===== src/rtl/cpu_pkg.sv =====
// Shared definitions for the MIPS-subset core: opcodes, fetch FSM states and
// the sequential PC increment.
package cpu_pkg;

  localparam logic [5:0] OP_RTYPE = 6'h00;
  localparam logic [5:0] OP_ADDI  = 6'h08;
  localparam logic [5:0] OP_ADDIU = 6'h09;
  localparam logic [5:0] OP_LW    = 6'h23;
  localparam logic [5:0] OP_SW    = 6'h2B;
  localparam logic [5:0] OP_BEQ   = 6'h04;
  localparam logic [5:0] OP_J     = 6'h02;
  localparam logic [5:0] OP_HALT  = 6'h3F;

  localparam int PC_INCR = 4;

  typedef enum logic [1:0] {
    ST_FETCH  = 2'd0,
    ST_WAIT   = 2'd1,
    ST_ISSUE  = 2'd2,
    ST_HALTED = 2'd3
  } fetch_state_t;

endpackage


===== src/rtl/next_pc_calc.sv =====
// Combinational next-PC generator: sequential, jump and taken-branch targets
// with jump taking priority over branch.
module next_pc_calc
  import cpu_pkg::*;
#(
  parameter int ADDR_W = 32
) (
  input  logic [ADDR_W-1:0] i_pc,
  input  logic [25:0]       i_instr_low,
  input  logic              i_jump,
  input  logic              i_branch,
  input  logic              i_zero,
  output logic [ADDR_W-1:0] o_next_pc
);

  logic [ADDR_W-1:0] w_pc4;
  logic [ADDR_W-1:0] w_jump_tgt;
  logic [ADDR_W-1:0] w_br_off;
  logic [ADDR_W-1:0] w_br_tgt;

  assign w_pc4      = i_pc + ADDR_W'(PC_INCR);
  // Jump keeps the region bits of pc+4 above the 28-bit word-aligned target.
  assign w_jump_tgt = {w_pc4[ADDR_W-1:28], i_instr_low, 2'b00};
  assign w_br_off   = {{(ADDR_W-18){i_instr_low[15]}}, i_instr_low[15:0], 2'b00};
  assign w_br_tgt   = w_pc4 + w_br_off;

  always_comb begin
    o_next_pc = w_pc4;
    if (i_jump) begin
      o_next_pc = w_jump_tgt;
    end else if (i_branch && i_zero) begin
      o_next_pc = w_br_tgt;
    end
  end

endmodule


===== src/rtl/instr_fetch.sv =====
// Instruction fetch sequencer: requests a word from imem, presents it to the
// pipeline with valid/ready, then resolves the next PC from decoder controls.
module instr_fetch
  import cpu_pkg::*;
#(
  parameter int                ADDR_W   = 32,
  parameter logic [ADDR_W-1:0] RESET_PC = '0
) (
  input  logic              clk,
  input  logic              rst,
  output logic              imem_req,
  output logic [ADDR_W-1:0] imem_addr,
  input  logic [31:0]       imem_rdata,
  input  logic              imem_valid,
  output logic [31:0]       instr,
  output logic [5:0]        instr_opcode,
  output logic              instr_valid,
  input  logic              instr_ready,
  input  logic              ctl_jump,
  input  logic              ctl_branch,
  input  logic              ctl_halt,
  input  logic              alu_zero,
  output logic [ADDR_W-1:0] pc,
  output logic              halted,
  output logic [31:0]       instr_count
);

  fetch_state_t      r_state;
  fetch_state_t      w_state_nxt;
  logic [ADDR_W-1:0] r_pc;
  logic [ADDR_W-1:0] w_next_pc;
  logic [31:0]       r_instr;
  logic [31:0]       r_count;
  logic              w_req;
  logic              w_valid;
  logic              w_halted;
  logic              w_latch;
  logic              w_retire;

  // NOTE: sequential state uses non-blocking assignments so every register
  // samples pre-edge values, independent of block ordering.
  always_ff @(posedge clk or posedge rst) begin
    if (rst) begin
      r_state <= ST_FETCH;
    end else begin
      r_state <= w_state_nxt;
    end
  end

  // NOTE: every output of this block is given a default first, so no path
  // through the case leaves a signal unassigned and no latch is inferred.
  always_comb begin
    w_state_nxt = r_state;
    w_req       = 1'b0;
    w_valid     = 1'b0;
    w_halted    = 1'b0;
    w_latch     = 1'b0;
    w_retire    = 1'b0;
    unique case (r_state)
      ST_FETCH: begin
        // Reset parks the FSM in FETCH; the request must stay low until rst drops.
        w_req       = ~rst;
        w_state_nxt = ST_WAIT;
      end
      ST_WAIT: begin
        if (imem_valid) begin
          w_latch     = 1'b1;
          w_state_nxt = ST_ISSUE;
        end
      end
      ST_ISSUE: begin
        w_valid = 1'b1;
        if (instr_ready) begin
          w_retire    = 1'b1;
          w_state_nxt = ctl_halt ? ST_HALTED : ST_FETCH;
        end
      end
      ST_HALTED: begin
        w_halted = 1'b1;
      end
      default: w_state_nxt = ST_FETCH;
    endcase
  end

  always_ff @(posedge clk or posedge rst) begin
    if (rst) begin
      r_pc    <= RESET_PC;
      r_instr <= '0;
      r_count <= '0;
    end else begin
      if (w_latch) begin
        r_instr <= imem_rdata;
      end
      if (w_retire) begin
        r_count <= r_count + 32'd1;
        if (!ctl_halt) begin
          r_pc <= w_next_pc;
        end
      end
    end
  end

  next_pc_calc #(
    .ADDR_W(ADDR_W)
  ) u_next_pc (
    .i_pc       (r_pc),
    .i_instr_low(r_instr[25:0]),
    .i_jump     (ctl_jump),
    .i_branch   (ctl_branch),
    .i_zero     (alu_zero),
    .o_next_pc  (w_next_pc)
  );

  assign imem_req     = w_req;
  assign imem_addr    = r_pc;
  assign instr        = r_instr;
  assign instr_opcode = r_instr[31:26];
  assign instr_valid  = w_valid;
  assign pc           = r_pc;
  assign halted       = w_halted;
  assign instr_count  = r_count;

endmodule


===== config.mk =====
export PLATFORM = ihp-sg13g2
export DESIGN_NAME = instr_fetch
export DESIGN_NICKNAME = d
export VERILOG_FILES = /design/src/rtl/cpu_pkg.sv /design/src/rtl/next_pc_calc.sv /design/src/rtl/instr_fetch.sv
export SDC_FILE = /design/constraint.sdc
export NUM_CORES = 1
export LEC_CHECK = 0
export ABC_CLOCK_PERIOD_IN_PS = 3700
export BUFFER_PORTS_ARGS = -buffer_cell sg13g2_buf_2
export CAP_MARGIN = 40
export CORE_MARGIN = 20
export CORE_UTILIZATION = 40
export DETAILED_ROUTE_END_ITERATION = 12
export GPL_TIMING_DRIVEN = 0
export PLACE_DENSITY = 0.67
export SLEW_MARGIN = 5
export SYNTH_ARGS = -nofsm -noshare
export SYNTH_HDL_FRONTEND = slang
export SYNTH_SLANG_ARGS = --single-unit

===== constraint.sdc =====
create_clock -name clk -period 3.7 [get_ports clk]
set_input_delay 0.74 -clock clk [delete_from_list [all_inputs] [get_ports clk]]
set_output_delay 0.74 -clock clk [all_outputs]
set_load 0.05 [all_outputs]

# == Yosys cells after proc, flatten, opt, wreduce, memory -nomap -nowiden ==
# Cells that the tools add are included.
# totals
register_bits,98
in_bits,40
word_cells,32
# op_classes
add_sub_neg,3
eq_ne,5
mux,13
bitwise,2
n_reduce_logical,5
# ops
op,n
$mux W32,2
$add A32 B1 Y32 const B,1
$add A32 B3 Y32 const B,1
$add A32 B32 Y32,1
$mux W1,7
$mux W2,3
$pmux W2 S3,1
$eq A2 B2 Y1 const B,2
$ne A2 B2 Y1 const B,2
$reduce_and A3 Y1,1
$reduce_bool A3 Y1,1
$eq A2 B1 Y1 const B,1
$logic_not A2 Y1,1
$not A1 Y1,2
$reduce_and A2 Y1,1
$logic_and A1 B1 Y1,1

# == Depth between registers and ports, before layout ==
# Gate-level depths: netlist of run 1.
# logic_depth
ltp_word,4
mapped_depth,18

# == Cells and area by module ==
# Synthesis of run 1 repeated with hierarchy kept, for this count alone.
# unflattened
cells_unflattened,930
hier_area_um2,13618.1
# by_module_without_submodules
module,n_inst,cells_per_inst,area_each_um2,seq_area_each_um2
instr_fetch,1,303,7361.0,4800.9
next_pc_calc,1,627,6257.1,0.0

# == Worst setup path before layout of run 1 ==
# No wires, ideal clock.
# synth_timing
path_type,input -> register
from,input instr_ready
to,"register r_count[31], in the netlist instr_count[31]"
arrival_time_ns,3.020
setup_slack_ns,0.551
path_stages,18
n_path_buf,6
path_cell_list,buf_2 -> and4_1 -> and2_1 -> buf_8 -> and4_1 -> buf_8 -> and4_1 -> buf_2 -> nand4_1 -> nor2_2 -> and4_2 -> and3_2 -> and3_1 -> buf_8 -> and4_1 -> buf_8 -> nand4_1 -> xnor2_1
# synth_via
elab_chain_cells,2
# synth_lines
item,line_no,source
from (decl),instr_fetch.sv:18,"input logic instr_ready,"
$mux W1,instr_fetch.sv:73,if (instr_ready) begin
$mux W1,instr_fetch.sv:59,unique case (r_state)
to (signal assigned),instr_fetch.sv:95,r_count <= r_count + 32'd1;
to (decl),instr_fetch.sv:33,logic [31:0] r_count;
# No other way between the ends.
# A chain may end at the register's enable or synchronous reset.

# == Worst setup path in the final report of run 1 ==
# layout_timing
from,"register r_pc[4], in the netlist imem_addr[4]"
to,"register r_pc[20], in the netlist imem_addr[20]"
# layout_via
elab_chain_cells,4
# layout_lines
item,line_no,source
from (decl),instr_fetch.sv:30,logic [ADDR_W-1:0] r_pc;
from (signal assigned),instr_fetch.sv:97,r_pc <= w_next_pc;
$add A32 B3 Y32 (*),next_pc_calc.sv:21,assign w_pc4 = i_pc + ADDR_W'(PC_INCR);
$add A32 B32 Y32,next_pc_calc.sv:25,assign w_br_tgt = w_pc4 + w_br_off;
$mux W32 (*),next_pc_calc.sv:31,end else if (i_branch && i_zero) begin
$mux W32 (*),next_pc_calc.sv:29,if (i_jump) begin
# Mark *: on every way between the ends. The rest lies on a longest branch, timed or not.

==> results of run 1 <==
-- layer usage --
layer	vias up	wire length [um]	track usage (%)
Metal4	6	1590	0.00865
Metal3	290	18300	16.9
Metal1	4006	-	-
Metal5	-	87	0
Metal2	3751	18000	22.8
-- worst max-delay path, cell delays in order (launching register included) --
cell	delay (ps)
dfrbpq_1	230
buf_4	120
buf_1	170
and4_1	190
buf_2	100
buf_8	80
buf_1	200
buf_4	180
buf_1	210
and4_1	230
and3_1	130
nor3_1	40
or2_1	120
o21ai_1	200
a21oi_1	220
o21ai_1	150
buf_2	140
nand2_1	200
mux2_1	190
nand4_1	120
a221oi_1	170
-- layout make-up --
type                            count  area (sq um)
Tie cell                            4          29.0
Timing Repair Buffer              245          2090
Fill cell                        2042         16900
Multi-Input combinational cell    715          7580
Buffer                            143          1180
Sequential cell                    96          4700
Inverter                           33           180
Clock buffer                       17           749
-- through the flow --
step,power [mW],std cells,area [sq um],utilization [%]
final,5.22,1253,16500,49.4
after global routing,5.48,1253,16500,49.4
after CTS,5.22,1252,16500,49.3
after detailed placement,4.22,1235,15800,47.1
after global placement,4.14,1161,15200,45.5
after floorplan,3.55,991,13700,-
-- cells in the mapped netlist, drive strengths merged --
| library cell | n | area share, % |
|---|---|---|
| nand3 | 41 | 2.7 |
| or2 | 14 | 0.93 |
| xnor2 | 52 | 5.5 |
| or4 | 4 | 0.43 |
| nand2b | 24 | 1.6 |
| dfrbpq | 96 | 34 |
| and4 | 11 | 1.2 |
| buf | 143 | 8.7 |
| xor2 | 16 | 1.7 |
| and2 | 24 | 1.6 |
| and3 | 13 | 1.2 |
| a22oi | 26 | 2.1 |
| a221oi | 24 | 2.6 |
| nor2 | 60 | 3.2 |
| mux2 | 50 | 6.6 |
| nand4 | 26 | 2.1 |
| tielo | 1 | 0.053 |
| or3 | 8 | 0.74 |
| nor3 | 35 | 2.3 |
| nor4 | 23 | 2.0 |
| a21oi | 49 | 3.3 |
| inv | 33 | 1.3 |
| a21o | 10 | 0.93 |
| nor2b | 9 | 0.62 |
| nand3b | 14 | 1.3 |
| nand2 | 95 | 5.1 |
| o21ai | 87 | 5.8 |
-- how the worst max path moves through the flow --
stage | to | cells after the start
finish | imem_addr[20] | 20
global route | imem_addr[20] | 20
CTS | imem_addr[31] | 21
detailed placement | imem_addr[31] | 21
global placement | imem_addr[13] | 2
floorplan | instr_count[31] | 18
-- power by group through the flow --
| stage | clock network (mW) | registers (mW) | logic [mW] |
|---|---|---|---|
| 6_report | 0.973 | 1.83 | 2.41 |
| 5_1_grt | 1.03 | 1.86 | 2.58 |
| 4_1_cts | 0.995 | 1.84 | 2.38 |
| 3_5_place_dp | 0 | 1.85 | 2.37 |
| 3_3_place_gp | 0 | 1.85 | 2.29 |
| 2_1_floorplan | 0 | 2.20 | 1.35 |
-- state kept, by name (all words and copies together), names as in the netlist --
name	cells
imem_addr	30
r_state	2
instr_count	32
instr	32
-- logic make-up after synthesis --
kind of cell	Yosys count
AO/OA/AOI/OAI	196
XOR/XNOR	68
buffers and inverters	176
flip-flops	96
multiplexers	50
other	1
AND/OR/NAND/NOR	401
-- what timing repair did --
action	4_1_cts	5_1_grt
setup endpoints to repair	0	2
resized for setup	0	0
setup buffers	0	1
==> results_dict.tcl, run 1 <==
set metrics [dict create \
    cp-end-kind "flip-flop" \
    grt_pass1_vias 7793 \
    synth.area.mux_share_pct 6.65 \
    initial_core_utilization_pct 40.8 \
    clkPwrFrac_pct 18.7 \
    syn_to_final_growth_pct 20.9 \
    routabilityCongestion 0.568 \
    slew_headroom_pct 84.6 \
    mostFrequentLayoutCells "buf_1 (196), buf_2 (182), dfrbpq_1 (96)" \
    post_drt_wl_per_cell_um 30.3 \
    fp.coreArea_sq_um 33400 \
    antenna_found_initial 0 \
    synth_seq_area_share_pct 34.5 \
    cap_viol_max_count 0 \
    reg2reg_depth 20 \
    worst-slew-pin-transition_ps 385 \
    cp.arrival_ps 3660 \
    switching_share_pct 39.1 \
    cts_num_sinks 96 \
    initialDrtViolationCount 576 \
    io_buffer_count 170 \
    finalSetupViolations 0 \
    drive_above_1_share_pct 17.2 \
    via_per_inst 6.43 \
    min-delay-path-class "flip-flop to flip-flop" \
    insertion_delay_ps 310 \
    detail_route.wirelength_um 38000 \
    leakage_power_figure_nw 1140 \
    drc 0 \
    tritoncts "built" \
    clk_transition_reported_paths_ps 30 \
    antenna_left 0 \
    final.period_utilization_pct 94.7 \
    hold_viol_final 0 \
    cts-root-to-sink-buffers 2 \
    yosys.cell_types.count 36 \
    grt_overflow_total 0 \
    crit_path_max_fanout 8 \
    mostFrequentLayoutCell "buf_1" \
    pin_count_of_the_biggest_net_entering_global_routing 17 \
    maxSlewViolCount 0 \
    cts.root.buffer_cell "buf_8" \
    postSynthAreaPerCell_sq_um 13.8 \
    die_width_um 225 \
    pin_count 177 \
    post_synth_and_or_nand_nor_area_fraction_pct 27.0 \
    power_switching_mw 2.04 \
    share_comb_of_total_power_pct 46.2 \
    power.density_nw_per_um2 316 \
    setup.worst_path.start_class "flip-flop" \
    h-tree-depth 4 \
    fanout_violations 1 \
    grt_setup_unrepaired "false" \
    peakVddDrop_mv 6.45 \
    status "complete, but fails checks" \
    crit_path_start "imem_addr[4]" \
    die_area_sq_um 50500 \
    rows 48 \
    setup_total_negative_slack_ps 0 \
    clock-skew-final_ps 15.5 \
    pwr-share-seq_pct 35.1 \
    critPathKind "flip-flop to flip-flop" \
    synthCells 988 \
    timing.hold.worst_endpoint "instr_count[31]" \
    synth.cell_area_sq_um 13600 \
    complex_gate_fraction_of_the_synthesized_area_pct 14.6 \
    flip_flop_and_latch_count_after_synthesis 96 \
    crit_required_ps 3860 \
    detailedPlacementHpwl_um 30700 \
    fin_ws_ps 197 \
    die_y_um 225 \
    finalHoldWorstSlack_ps 280 \
    fin_nets 1295 \
    drt-pass1-iter-count 4 \
    holdCritStartpoint "instr_count[31]" \
    min_path_cells 1 \
    worstReg2RegEnd "imem_addr[20]" \
    timing.fmax_mhz 285 \
    wire_length_of_the_first_global_routing_pass_um 56600 \
    ant_diodes 0 \
    synthesis_warning_total 1 \
    post_synth_xor_area_fraction_pct 7.23 \
    ff2ff_setup_slack_ps 200 \
    global_route.usage.total_pct 9.77 \
    failed_checks "fanout limit" \
    finalCriticalPeriod_ps 3500 \
    regToRegStartpoint "imem_addr[4]" \
    n_tap_cell 0 \
    cts_inserted_buffers 17 \
    place_worst_setup_slack_ps 209 \
    cts.hold.buffers_added 0 \
    num_vias 8053 \
    power_report.internal_total_mw 3.18 \
    main_combinational_cell_family_by_area_after_synthesis "simple AND/OR/NAND/NOR gates" \
]
No activity file was read; power rests on OpenSTA's default activity.
==> run 2, diff against run 1 <==
Settings changed: CORE_ASPECT_RATIO set to 1.75, PLACE_DENSITY 0.67 to 0.69.
==> results_dict.tcl, run 2 (synthesis results as in run 1) <==
set metrics [dict create \
    status "complete, but fails checks" \
    failed_checks "fanout limit" \
    final.period_utilization_pct 93.8 \
    setup.worst_path.start_class "flip-flop" \
    grt_overflow_total 0 \
    via_per_inst 6.56 \
    routed.top_layer "Metal5" \
    tritoncts "built" \
    min-delay-path-class "flip-flop to flip-flop" \
    crit_required_ps 3850 \
    finalInstanceArea_sq_um 16500 \
    place_worst_setup_slack_ps 307 \
    cp.arrival_ps 3630 \
    ant_diodes 0 \
    crit_path_max_fanout 8 \
    maxSlewViolCount 0 \
    routabilityCongestion 0.543 \
    routed-wl-metal4_um 4970 \
    initialDrtViolationCount 610 \
    worst-slew-pin-transition_ps 448 \
    worst-path-buf-inv 8 \
    pin_count 177 \
    crit_path_max_delay_family "buffers and inverters" \
    finalCriticalPeriod_ps 3470 \
    metal3_length_um 14600 \
    io_buffer_count 170 \
    fanout_violations 1 \
    drc 0 \
    die_area_sq_um 51100 \
    h-tree-depth 4 \
    clk_transition_reported_paths_ps 30 \
    cpPeakStageDelay_ps 250 \
    pin_count_of_the_biggest_net_entering_global_routing 17 \
    cts.root.buffer_cell "buf_8" \
    critical_path_cell_count 20 \
    drive_above_1_share_pct 17.2 \
    antenna_left 0 \
    hold_viol_final 0 \
    antenna_found_initial 0 \
    reg2reg_depth 20 \
    detailedPlacementHpwl_um 32100 \
    cts_inserted_buffers 17 \
    post_dp_cell_area_sq_um 15700 \
    fin_ws_ps 228 \
    path_cells "buf_4, buf_1, and4_1, buf_2, buf_8, buf_1, buf_4, buf_1, and4_1, and3_1, nor3_1, or2_1, o21ai_1, a21oi_1, o21ai_1, buf_2, nand2_1, mux2_1, nand4_1, a221oi_1" \
    finish.utilization_pct 49.8 \
    n_tap_cell 0 \
    grt_setup_unrepaired "false" \
    insertion_delay_ps 300 \
    timing.fmax_mhz 288 \
    leakage_power_figure_nw 1120 \
    detail_route.wirelength_um 39600 \
    wire_length_of_the_first_global_routing_pass_um 57300 \
    cts.hold.buffers_added 0 \
    mostFrequentLayoutCells "buf_1 (196), buf_2 (181), dfrbpq_1 (96)" \
    cts_num_sinks 96 \
    rows 63 \
    critPathKind "flip-flop to flip-flop" \
    cts-root-to-sink-buffers 2 \
    mostFrequentLayoutCell "buf_1" \
    finalSetupViolations 0 \
    fp.coreArea_sq_um 33100 \
    slowest_stage "a21oi_1" \
    num_vias 8219 \
    critical-path-top-cell-by-count "buf_1" \
    drt-pass1-iter-count 5 \
    final.fill_count 2024 \
    global_route.usage.total_pct 10.3 \
    grt_pass1_vias 7453 \
    setup_total_negative_slack_ps 0 \
    peakVddDrop_mv 2.72 \
    slew_headroom_pct 82.2 \
    power.density_nw_per_um2 316 \
    post_drt_wl_per_cell_um 31.6 \
    multiInputGateArea_sq_um 7580 \
    cp-end-kind "flip-flop" \
    syn_to_final_growth_pct 20.9 \
    die_y_um 284 \
    wirelength_metal2_um 19900 \
    fin_nets 1294 \
    cap_viol_max_count 0 \
    die_width_um 180 \
    initial_core_utilization_pct 41.2 \
    min_path_cells 1 \
    ff_latch_area_sq_um 4700 \
    clock-skew-final_ps 4.47 \
]
run 2: cell types whose count changed in the layout (fill, tap and decap cells not counted):
cell   change
buf_2      -1
run 2: final cells by class:
cell class	instances	area share, %
Timing Repair Buffer	244	12.6
Buffer	143	7.18
Sequential cell	96	28.5
Clock buffer	17	4.54
Inverter	33	1.09
Tie cell	4	0.176
Multi-Input combinational cell	715	45.9
run 2: repair_timing:
item / in CTS / in global routing
setup endpoints to repair: 0 / 1
gates resized for setup: 0 / 0
setup buffers: 0 / 1
run 2: routing by layer:
layer | global-route usage [%] | up-vias
Metal5 | 0 | -
Metal3 | 13.0 | 508
Metal4 | 2.14 | 8
Metal2 | 27.7 | 3698
Metal1 | - | 4005
run 2: final timing paths:
kind	start	end	slack, ps
setup / recovery	imem_addr[5]	imem_addr[20]	230
hold / removal	instr_count[31]	instr_count[31]	280
setup reg to reg	imem_addr[5]	imem_addr[20]	230
hold reg to reg	instr_count[31]	instr_count[31]	280
max in group asynchronous	rst	instr[12]	1990
min in group asynchronous	rst	instr_count[17]	1030
run 2: metrics by stage:
step	hold slack (ps)	power [mW]	std cells
2_1_floorplan	314	3.55	991
3_3_place_gp	272	4.15	1161
3_5_place_dp	277	4.24	1234
4_1_cts	288	5.23	1251
5_1_grt	297	5.49	1252
6_report	283	5.22	1252
run 2: where the power goes:
group | internal [mW] | switching (mW)
registers | 1.71 | 0.122
logic | 0.819 | 1.59
clock network | 0.647 | 0.324
==> run 3, diff against run 2 <==
Settings changed: CORE_ASPECT_RATIO 1.75 to 1.5.
==> results_dict.tcl, run 3 (synthesis results as in run 1) <==
set metrics [dict create \
    status "complete, but fails checks" \
    failed_checks "fanout limit" \
    min-delay-path-class "flip-flop to flip-flop" \
    initialDrtViolationCount 583 \
    fin_nets 1294 \
    mostFrequentLayoutCell "buf_1" \
    ff2ff_setup_slack_ps 340 \
    detailedPlacementHpwl_um 30800 \
    n_tap_cell 0 \
    slew_headroom_pct 84.9 \
    routabilityCongestion 0.542 \
    grt_overflow_total 0 \
    pin_count 177 \
    cts.root.buffer_cell "buf_8" \
    cp-end-kind "flip-flop" \
    rows 59 \
    initial_core_utilization_pct 40.7 \
    cts.hold.buffers_added 0 \
    finalCriticalPeriod_ps 3360 \
    h-tree-depth 4 \
    drive_above_1_share_pct 17.5 \
    multiInputGateArea_sq_um 7590 \
    final.period_utilization_pct 90.8 \
    post_dp_cell_area_sq_um 15700 \
    io_buffer_count 170 \
    timing.fmax_mhz 298 \
    metal3_length_um 15800 \
    post_drt_wl_per_cell_um 30.4 \
    cts-root-to-sink-buffers 2 \
    place_inst 1234 \
    fp.coreArea_sq_um 33500 \
    insertion_delay_ps 320 \
    holdCritStartpoint "instr_count[31]" \
    crit_path_max_fanout 8 \
    die_y_um 266 \
    wirelength_metal2_um 18500 \
    cts_inserted_buffers 17 \
    die_width_um 191 \
    ff_latch_area_sq_um 4700 \
    final.fill_count 1984 \
    syn_to_final_growth_pct 21.0 \
    leakage_power_figure_nw 1150 \
    global_route.usage.total_pct 9.96 \
    worstReg2RegEnd "imem_addr[27]" \
    finish.utilization_pct 49.3 \
    hold_viol_final 0 \
    drt-pass1-iter-count 5 \
    maxSlewViolCount 0 \
    crit_required_ps 3860 \
    crit_path_start "imem_addr[5]" \
    mostFrequentLayoutCells "buf_1 (194), buf_2 (183), dfrbpq_1 (96)" \
    critPathKind "flip-flop to flip-flop" \
    wire_length_of_the_first_global_routing_pass_um 56200 \
    reg2reg_depth 22 \
    setup.worst_path.start_class "flip-flop" \
    antenna_found_initial 0 \
    fanout_violations 1 \
    pin_count_of_the_biggest_net_entering_global_routing 17 \
    worst-slew-pin-transition_ps 378 \
    ant_diodes 0 \
    clk_transition_reported_paths_ps 30 \
    cts_num_sinks 96 \
    detail_route.wirelength_um 38000 \
    endpoint "imem_addr[27]" \
    regToRegStartpoint "imem_addr[5]" \
    die_area_sq_um 50800 \
    via_per_inst 6.53 \
    final-instance-count-excl-fill 1252 \
    power.density_nw_per_um2 316 \
    num_vias 8175 \
    grt_pass1_vias 7742 \
    finalInstanceArea_sq_um 16500 \
    peakVddDrop_mv 7.18 \
    drc 0 \
    cap_viol_max_count 0 \
    min_path_cells 1 \
    clock-skew-final_ps 31.6 \
    setup_total_negative_slack_ps 0 \
    cp.arrival_ps 3520 \
    grt_setup_unrepaired "false" \
    tritoncts "built" \
    finalSetupViolations 0 \
    routed-wl-metal4_um 3670 \
    antenna_left 0 \
]
run 3: cell types whose count changed in the layout (fill, tap and decap cells not counted):
cell,change
a21oi_1,-1
buf_2,+2
nor4_1,-1
buf_1,-2
nor4_2,+1
a21oi_2,+1
run 3: stage by stage:
step           setup WS, ps  total power [mW]  hold WS (ps)
3_5_place_dp            327              4.23           281
2_1_floorplan           551              3.55           314
3_3_place_gp            313              4.13           270
4_1_cts                 292              5.21           291
6_report                341              5.21           287
5_1_grt                26.8              5.49           305
run 3: report_power, final:
part	internal [mW]	total (mW)	switching [mW]
sequential	1.71	1.83	0.118
clock	0.649	0.963	0.313
combinational	0.822	2.42	1.60
total	3.18	5.21	2.03
run 3: worst max-delay path, cell delays in order (launching register included):
cell	delay (ps)
dfrbpq_1	200
buf_4	110
buf_1	150
and4_1	190
buf_2	110
buf_8	90
buf_1	180
buf_4	170
buf_2	140
nand4_1	110
buf_1	180
o21ai_1	120
nand3_1	100
a221oi_1	150
buf_2	120
a221oi_1	50
a221oi_1	170
buf_1	180
mux2_1	190
nor2_1	90
xor2_1	170
or4_1	120
nand4_1	100
run 3: worst min-delay path by stage:
| stage | slack (ps) | endpoint |
|---|---|---|
| after CTS | 290 | instr_count[5] |
| final | 290 | instr_count[31] |
| after detailed placement | 280 | instr_count[31] |
| after global placement | 270 | instr_count[31] |
| after global routing | 310 | instr_count[24] |
| after floorplan | 310 | r_state[1] |
run 3: timing repair:
action | 4_1_cts | 5_1_grt
setup buffers | 0 | 1
resized for setup | 0 | 3
setup endpoints to repair | 0 | 7
run 3: per-layer routing:
layer	up-vias	GRT usage, %	part of all wire [%]
Metal5	-	0	0.20
Metal4	11	1.45	9.7
Metal2	3763	25.8	49
Metal3	406	14.2	41
Metal1	3995	-	-
run 3: final cells by class:
class | instances | area share, %
inverters | 33 | 1.09
tie cells | 4 | 0.176
plain buffers | 143 | 7.17
repair buffers | 244 | 12.6
multi-input cells | 715 | 46.0
flip-flops and latches | 96 | 28.5
clock buffers | 17 | 4.54
